File: config.mk
export PLATFORM = asap7
export DESIGN_NAME = i2c_master_ctrl
export DESIGN_NICKNAME = d
export VERILOG_FILES = /design/src/rtl/i2c_master_ctrl.sv
export SDC_FILE = /design/constraint.sdc
export NUM_CORES = 1
export LEC_CHECK = 0
export ABC_AREA = 1
export BUFFER_PORTS_ARGS = -buffer_cell BUFx4_ASAP7_75t_R
export CORE_MARGIN = 2
export CORE_UTILIZATION = 41
export CORNER = TC
export CTS_CLUSTER_DIAMETER = 25
export DETAILED_ROUTE_END_ITERATION = 7
export MAX_ROUTING_LAYER = M5
export PLACE_DENSITY_LB_ADDON = 0.25
export SLEW_MARGIN = 10
export SYNTH_ARGS = -nofsm -noshare
export SYNTH_HDL_FRONTEND = slang
export SYNTH_SLANG_ARGS = --single-unit
File: constraint.sdc
# times in ps, capacitances in fF
create_clock -name clk -period 480 [get_ports clk]
set_input_delay 24 -clock clk [delete_from_list [all_inputs] [get_ports clk]]
set_output_delay 24 -clock clk [all_outputs]
set_load 10 [all_outputs]
File: src/rtl/i2c_master_ctrl.sv
// i2c_master_ctrl: single-master I2C initiator (START, addr+R/W, data, ACKs, STOP).
// Define I2C_MASTER_CLK_STRETCH_EN to honour slave clock stretching on scl_in.
module i2c_master_ctrl #(
  parameter int CLK_DIV = 25
) (
  input  logic       clk,
  input  logic       reset,
  input  logic       start,
  input  logic       rw,
  input  logic [6:0] addr,
  input  logic [3:0] len,
  input  logic [7:0] wdata,
  output logic       wreq,
  output logic [7:0] rdata,
  output logic       rvalid,
  output logic       busy,
  output logic       done,
  output logic       ack_err,
  output logic       scl_oe,
  output logic       sda_oe,
  input  logic       scl_in,
  input  logic       sda_in
);
  localparam int CW = $clog2(CLK_DIV);
  localparam logic [CW-1:0] LAST = CW'(CLK_DIV - 1);

  typedef enum logic [3:0] {
    S_IDLE, S_START, S_ADDR, S_AACK, S_WR,
    S_WACK, S_RD, S_MACK, S_STOP
  } state_t;

  state_t        r_st;
  logic [1:0]    r_q;
  logic [CW-1:0] r_cnt;
  logic [2:0]    r_bit;
  logic [3:0]    r_left;
  logic [7:0]    r_sh;
  logic [6:0]    r_rx;
  logic          r_rw;
  logic          r_scl, r_sda;
  logic          r_busy, r_done, r_wreq, r_rvalid, r_ack_err;
  logic [7:0]    r_rdata;
  logic          r_sda_s1, r_sda_s2;

  logic w_hold, w_tick, w_samp, w_more, w_wbit, w_drv, w_accept;

  // two-flop synchroniser for the SDA pad
  always_ff @(posedge clk) begin
    if (!reset) begin
      r_sda_s1 <= 1'b1;
      r_sda_s2 <= 1'b1;
    end else begin
      r_sda_s1 <= sda_in;
      r_sda_s2 <= r_sda_s1;
    end
  end

`ifdef I2C_MASTER_CLK_STRETCH_EN
  logic r_scl_s1, r_scl_s2;

  // synchronise SCL so a slave holding it low freezes the quarter timer
  always_ff @(posedge clk) begin
    if (!reset) begin
      r_scl_s1 <= 1'b1;
      r_scl_s2 <= 1'b1;
    end else begin
      r_scl_s1 <= scl_in;
      r_scl_s2 <= r_scl_s1;
    end
  end

  assign w_hold = !r_scl && !r_scl_s2;
`else
  logic w_unused;
  assign w_unused = scl_in;
  assign w_hold   = 1'b0;
`endif

  assign w_tick   = r_busy && !w_hold && (r_cnt == LAST);
  assign w_samp   = r_sda_s2;
  assign w_more   = (r_left > 4'd1);
  assign w_wbit   = (r_bit == 3'd7) ? wdata[7] : r_sh[7];
  assign w_accept = start && !r_busy && !r_done;

  // SDA pull-down wanted at the first quarter of the current bit
  always_comb begin
    w_drv = 1'b0;
    unique case (r_st)
      S_ADDR:  w_drv = !r_sh[7];
      S_WR:    w_drv = !w_wbit;
      S_MACK:  w_drv = w_more;
      default: w_drv = 1'b0;
    endcase
  end

  // quarter timer, bus sequencing and registered outputs
  always_ff @(posedge clk) begin
    if (!reset) begin
      r_st      <= S_IDLE;
      r_q       <= 2'd0;
      r_cnt     <= '0;
      r_bit     <= 3'd0;
      r_left    <= 4'd0;
      r_sh      <= 8'd0;
      r_rx      <= 7'd0;
      r_rw      <= 1'b0;
      r_scl     <= 1'b0;
      r_sda     <= 1'b0;
      r_busy    <= 1'b0;
      r_done    <= 1'b0;
      r_wreq    <= 1'b0;
      r_rvalid  <= 1'b0;
      r_ack_err <= 1'b0;
      r_rdata   <= 8'd0;
    end else begin
      r_done   <= 1'b0;
      r_wreq   <= 1'b0;
      r_rvalid <= 1'b0;
      if (r_busy && !w_hold)
        r_cnt <= (r_cnt == LAST) ? '0 : r_cnt + 1'b1;
      if (w_accept) begin
        r_busy    <= 1'b1;
        r_st      <= S_START;
        r_q       <= 2'd0;
        r_cnt     <= '0;
        r_sh      <= {addr, rw};
        r_rw      <= rw;
        r_bit     <= 3'd7;
        r_left    <= (len == 4'd0) ? 4'd1 : len;
        r_ack_err <= 1'b0;
      end else if (w_tick) begin
        r_q <= r_q + 2'd1;
        unique case (r_st)
          S_START: begin
            if (r_q == 2'd0) begin
              r_sda <= 1'b1;
            end else begin
              r_scl <= 1'b1;
              r_st  <= S_ADDR;
              r_q   <= 2'd0;
            end
          end
          S_STOP: begin
            unique case (r_q)
              2'd0: begin
                r_scl <= 1'b1;
                r_sda <= 1'b1;
              end
              2'd1: r_scl <= 1'b0;
              2'd2: r_sda <= 1'b0;
              2'd3: begin
                r_done <= 1'b1;
                r_busy <= 1'b0;
                r_st   <= S_IDLE;
                r_cnt  <= '0;
              end
            endcase
          end
          S_ADDR, S_AACK, S_WR, S_WACK, S_RD, S_MACK: begin
            unique case (r_q)
              2'd0: begin
                r_scl <= 1'b1;
                r_sda <= w_drv;
                if (r_st == S_WR && r_bit == 3'd7)
                  r_sh <= wdata;
              end
              2'd1: r_scl <= 1'b1;
              2'd2: r_scl <= 1'b0;
              2'd3: begin
                unique case (r_st)
                  S_ADDR, S_WR: begin
                    if (r_bit == 3'd0) begin
                      r_st <= (r_st == S_ADDR) ? S_AACK : S_WACK;
                    end else begin
                      r_bit <= r_bit - 3'd1;
                      r_sh  <= {r_sh[6:0], 1'b0};
                    end
                  end
                  S_AACK: begin
                    r_bit <= 3'd7;
                    if (w_samp) begin
                      r_ack_err <= 1'b1;
                      r_st      <= S_STOP;
                    end else begin
                      r_st <= r_rw ? S_RD : S_WR;
                    end
                  end
                  S_WACK: begin
                    r_bit <= 3'd7;
                    if (w_samp) begin
                      r_ack_err <= 1'b1;
                      r_st      <= S_STOP;
                    end else if (w_more) begin
                      r_left <= r_left - 4'd1;
                      r_wreq <= 1'b1;
                      r_st   <= S_WR;
                    end else begin
                      r_st <= S_STOP;
                    end
                  end
                  S_RD: begin
                    r_rx <= {r_rx[5:0], w_samp};
                    if (r_bit == 3'd0) begin
                      r_rdata  <= {r_rx, w_samp};
                      r_rvalid <= 1'b1;
                      r_st     <= S_MACK;
                    end else begin
                      r_bit <= r_bit - 3'd1;
                    end
                  end
                  default: begin
                    r_bit <= 3'd7;
                    if (w_more) begin
                      r_left <= r_left - 4'd1;
                      r_st   <= S_RD;
                    end else begin
                      r_st <= S_STOP;
                    end
                  end
                endcase
              end
            endcase
          end
          default: r_st <= S_IDLE;
        endcase
      end
    end
  end

  assign wreq    = r_wreq;
  assign rdata   = r_rdata;
  assign rvalid  = r_rvalid;
  assign busy    = r_busy;
  assign done    = r_done;
  assign ack_err = r_ack_err;
  assign scl_oe  = r_scl;
  assign sda_oe  = r_sda;

endmodule
# After elaboration in Yosys (flattened, before gate mapping)
# Cells that the tools add are included.
[word_totals]
regBits = 51
latch_bits = 0
ramBits = 0
memories = 0
mem_bits_ro = 0
wordCells = 164
[op_classes]
shift = 0
muxes = 60
n_addsub = 4
order_cmp = 1
bitwise_logic = 8
eq_ne = 34
div_mod_pow = 0
reduce_logical = 38
multipliers = 0
[op_table]
columns = ["cell", "count"]
rows = [
  ["$mux W4", 16],
  ["$mux W8", 6],
  ["$reduce_and A6 Y1", 6],
  ["$ne A3 B3 Y1 const B", 11],
  ["$mux W5", 5],
  ["$mux W3", 7],
  ["$eq A4 B3 Y1 const B", 4],
  ["$pmux W4 S4", 1],
  ["$pmux W8 S2", 1],
  ["$reduce_and A5 Y1", 3],
  ["$mux W1", 13],
  ["$pmux W4 S3", 1],
  ["$reduce_or A6 Y1", 2],
  ["$ne A2 B2 Y1 const B", 5],
  ["$pmux W1 S3", 3],
  ["$eq A4 B2 Y1 const B", 2],
  ["$ne A4 B4 Y1 const B", 2],
  ["$not A1 Y1", 8],
  ["$pmux W4 S2", 1],
  ["$reduce_bool A2 Y1", 4],
  ["$reduce_or A2 Y1", 4],
  ["$reduce_or A4 Y1", 2],
  ["$reduce_or A7 Y1", 1],
  ["$mux W2", 3],
  ["other kinds (23)", 34],
]

# Longest topological paths before layout
[logic_depth]
depth_word = 8
ltp_mapped = 10
ltp_nobuf = 10

# Worst setup path after synthesis
# OpenSTA, ideal clock, no wires.
[synth_timing]
path_type = "register to register"
startpoint = "register r_st[2]"
endpoint = "register r_left[0]"
setup_time_ps = 20.9
path_slack_ps = 170.2
period_less_slack_ps = 309.8
arrival_ps = 288.8
stages_incl_launch_ff = 10
path_cell_list = "DFFHQNx1 > AND2x2 > NAND2x2 > NAND2x2 > NOR2x2 > NAND2x2 > AOI21x1 > INVx5 > NAND3x1 > AOI21x1"
[synth_between]
elab_chain_cells = 7
elab_cells_between_ends = 17
[synth_rtl]
columns = ["item", "line", "rtl"]
rows = [
  ["start: declaration", "32", "state_t r_st;"],
  ["start signal: assignment", "173", "r_st <= (r_st == S_ADDR) ? S_AACK : S_WACK;"],
  ["start signal: assignment", "185", "r_st <= r_rw ? S_RD : S_WR;"],
  ["$eq A4 B3 Y1 / $eq A4 B2 Y1 (equally long branches)", "133, 170", ""],
  ["$reduce_or A4 Y1 (no source line)", "--", ""],
  ["$pmux W4 S2", "170", "unique case (r_st)"],
  ["$mux W4", "160", "unique case (r_q)"],
  ["$mux W4", "133", "unique case (r_st)"],
  ["$mux W4", "131", "end else if (w_tick) begin"],
  ["$mux W4", "121", "if (w_accept) begin"],
  ["end signal: assignment", "129", "r_left <= (len == 4'd0) ? 4'd1 : len;"],
  ["end signal: assignment", "194", "r_left <= r_left - 4'd1;"],
  ["end signal: assignment", "214", "r_left <= r_left - 4'd1;"],
  ["end: declaration", "36", "logic [3:0] r_left;"],
]
# Parallel ways exist; a longest one is shown, timed or not. The select of a mux whose other input is x is not followed.
# A chain may end at the register's enable or synchronous reset.

# Final worst setup path
[layout_timing]
startpoint = "register r_q[1]"
endpoint = "register r_rdata[6] (netlist: rdata[6])"
[layout_between]
elab_chain_cells = 2
[layout_rtl]
columns = ["item", "line", "rtl"]
rows = [
  ["start: declaration", "33", "logic [1:0] r_q;"],
  ["start signal: assignment", "132", "r_q <= r_q + 2'd1;"],
  ["$eq A2 B2 Y1", "160", ""],
  ["$reduce_and A6 Y1 (no source line)", "--", ""],
  ["end signal: assignment", "204", "r_rdata <= {r_rx, w_samp};"],
  ["end: declaration", "42", "logic [7:0] r_rdata;"],
]
# Every way passes these cells.

==> results.tsv <==
stage	metric	value	unit
timing	fin_crit_sh	79.18	%
setup_path	cp_cell_sequence	NOR2x2, INVx1, NOR2x2, AND3x1, OAI21x1, AOI21x1	
setup_path	cp_slowest_stage_delay	99	ps
synthesis	ys_ff_latch	51	
setup_path	worst_setup_path_start_kind	register	
placed_design	dp_cells	465	
min_path	hold_depth	4	
setup_path	crit_buf_inv	1	
routing	vias	3002	
placed_design	place_area	49.40	um2
timing	rsz0062_at_grt	false	
setup_path	critPathKind	register to register	
finish	fin_area	50.77	um2
global_routing	grt_pass1_wl	1295	um
floorplan	die_area	206.7	um2
finish	area_growth	14.99	%
min_path	hold_start	addr[6]	
global_routing	grt_overflow	0	
placed_design	dpl.hpwl	626.8	um
setup_path	worstPathMaxFanout	18	
pwr	irDropWorstVdd	0.002155	V
setup_path	worstPathRequired	525	ps
synthesis	avgSynthCellArea	0.1220	um2
routing	drc	0	
timing	tns	0	ps
finish	drive_gt1_share	24.01	%
timing	clock.fmax	2631	MHz
routing	drtIter0Drc	71	
floorplan	die_h	14.38	um
synthesis	yosysUniqueCellTypes	28	
synthesis	synthCells	362	
setup_path	rr_endpoint	rdata[6]	
pwr	cellPowerDensity	5238	nW/um2
timing	period_needed	380.1	ps
finish	finalNetCount	428	
setup_path	crit_path_frequent_cell	NOR2x2	
pwr	p_leak	43.81	nW
floorplan	die_w	14.38	um
cts	cts_tree	built	
synthesis	yosysSeqAreaShare	33.69	%
status	status	finished, final reports clean	
finish	fin_cells	478	
flow_run	max-cap-violations	0	
routing	wl_per_cell	1.665	um
routing	drt_pass1_iterations	2	
placed_design	port_buffers	38	
routing	ant_nets	0	
cts	cts_resized	0	
synthesis	syn-num-nets	387	
timing	slew_viol_final	0	
min_path	hold_path_class	input pin to register	
cts	cts.path.max_buffers	2	
cts	cts_buffers	5	
timing	clock_skew	7.323	ps
floorplan	start_util	42.85	%
setup_path	r2r_cells	6	
timing	setup_violations	0	
global_routing	grt_pass1_vias	2829	
finish	antenna_cells	0	
setup_path	end_kind	register	
setup_path	cpLargestDelayFamily	simple AND/OR/NAND/NOR gates	
placed_design	globalplace.congestion	0.5791	
setup_path	rr_startpoint	r_q[1]	
timing	slew_headroom	48.30	%
placed_design	place_ws	106.9	ps
floorplan	io_pins	40	
cts	cts_root_buffer	BUFx2	
synthesis	ys_warn_count	1	
timing	worst_pin_slew	165.4	ps
setup_path	slowest_stage	AND3x1	
synthesis	syn-cell-area	44.15	um2
global_routing	grtUsageTotal	6.047	%
setup_path	r2r_slack	100	ps
cts	clock_sinks	51	
cts	h-tree-depth	2	
routing	post_drt_via_cell_ratio	6.280	
routing	drt_wl_total	796	um
cts	clk_latency	61	ps
timing	setup_slack	99.92	ps
cts	path_clk_slew	53	ps
timing	hold_violations	0	
global_routing	grt_max_degree	22	
min_path	min_to	r_sh[7]	
floorplan	placementRows	37	
floorplan	coreArea	103.0	um2
setup_path	arrival	425	ps
## layout make-up
| type | instances | area (um2) |
|---|---|---|
| multi-input cells | 245 | 25.79 |
| well taps | 74 | 2.158 |
| inverters | 56 | 2.610 |
| fillers | 550 | 52.27 |
| clock buffers | 6 | 0.8019 |
| flip-flops and latches | 51 | 14.87 |
| repair buffers | 44 | 4.330 |
| clock inverters | 2 | 0.2041 |
## how the worst max path moves through the flow
stage / from / endpoint / slack (ps) / depth (start not counted)
after floorplan: r_st[2] / r_left[0] / 170 / 9
after global placement: r_q[1] / rdata[7] / 114 / 6
after detailed placement: r_q[1] / rdata[5] / 107 / 6
after CTS: r_q[1] / rdata[5] / 96 / 6
after global routing: r_q[1] / rdata[7] / 79 / 6
final: r_q[1] / rdata[6] / 100 / 6
## synthesized netlist by cell type
cell | count | share of area (%)
AO32x1 | 1 | 0.26
INVx2 | 2 | 0.26
BUFx3 | 4 | 0.79
INVx3 | 1 | 0.17
AND2x2 | 22 | 4.4
AOI22x1 | 1 | 0.33
AOI211x1 | 8 | 3.2
XOR2x2 | 1 | 0.36
NOR2x2 | 5 | 1.7
NAND2x2 | 4 | 1.3
AOI21x1 | 38 | 10
AO21x1 | 28 | 5.5
OA211x2 | 1 | 0.26
OA21x2 | 5 | 1.2
NAND3x1 | 9 | 3.3
OR2x2 | 2 | 0.40
AND5x1 | 2 | 0.53
DFFHQNx1 | 51 | 34
INVx5 | 1 | 0.23
NAND2x1 | 24 | 4.8
NOR2x1 | 36 | 7.1
BUFx4f | 2 | 0.53
OAI21x1 | 36 | 9.5
BUFx2 | 4 | 0.66
INVx4 | 1 | 0.20
AND3x1 | 18 | 3.6
OR3x1 | 4 | 0.79
INVx1 | 51 | 5.1
## kinds of logic (layout without fill, tap and decap cells)
| family | Yosys count | in the layout | synth area share, % |
|---|---|---|---|
| and+or+nand+nor | 126 | 126 | 27.77 |
| buffers and inverters | 66 | 108 | 7.893 |
| AOI/OAI and AO/OA | 118 | 118 | 30.28 |
| DFF | 51 | 51 | 33.69 |
| xor gates and xnor gates | 1 | 1 | 0.3633 |
## worst register-to-register path: cells and delay by family (launching register included)
family                 cells  stage delay (ps)
and+or+nand+nor            3              187
DFF                        1               80
AOI/OAI and AO/OA          2               46
buffers and inverters      1               53
## power breakdown
part | internal [mW] | total (mW) | switching (mW)
sequential | 0.130 | 0.134 | 0.00399
combinational | 0.0226 | 0.0518 | 0.0292
clock | 0.0343 | 0.0799 | 0.0457
total | 0.187 | 0.266 | 0.0789
## placed cells by master (no fill, tap or decap), drive strengths merged
master	synthesis	final
AOI21	38	38
OR2	2	2
DFFHQN	51	51
OR3	4	4
OA21	5	5
OA211	1	1
AND2	22	22
AO21	28	28
INV	56	58
AOI22	1	1
NAND3	9	9
XOR2	1	1
NAND2	28	28
AND5	2	2
AOI211	8	8
AO32	1	1
BUF	10	50
AND3	18	18
OAI21	36	36
NOR2	41	41
## per-stage QoR
step | hold WS, ps | total power, mW | util [%]
3_5_place_dp | 46.08 | 0.1913 | 47.94
5_1_grt | 2.666 | 0.2739 | 49.27
3_3_place_gp | 46.27 | 0.1909 | 47.94
6_report | 4.973 | 0.2659 | 49.27
4_1_cts | 1.415 | 0.2672 | 49.13
2_1_floorplan | 34.67 | 0.1824 | -
## routing by layer
metal	track usage [%]	routed length, um
M2	10.32	333
M3	8.930	372
M4	1.989	59
M5	1.439	30
M6	-	0
M7	-	0
## state kept, by name, summed over array words and instances (netlist names)
name and cells:
r_q 2, rdata 8, done 1, r_sh 8, r_rx 7, ack_err 1
r_st 4, r_left 4, r_sda_s1 1, scl_oe 1, r_rw 1, r_cnt 5
sda_oe 1, r_bit 3, r_sda_s2 1, rvalid 1, busy 1, wreq 1
## timing repair
action | 4_1_cts | 5_1_grt
hold buffers | 3 | 2
setup buffers | 0 | 0
hold endpoints to repair | 3 | 2
endpoints found under the setup margin | 0 | 0
Note: power is estimated with default switching activity, not from simulation.
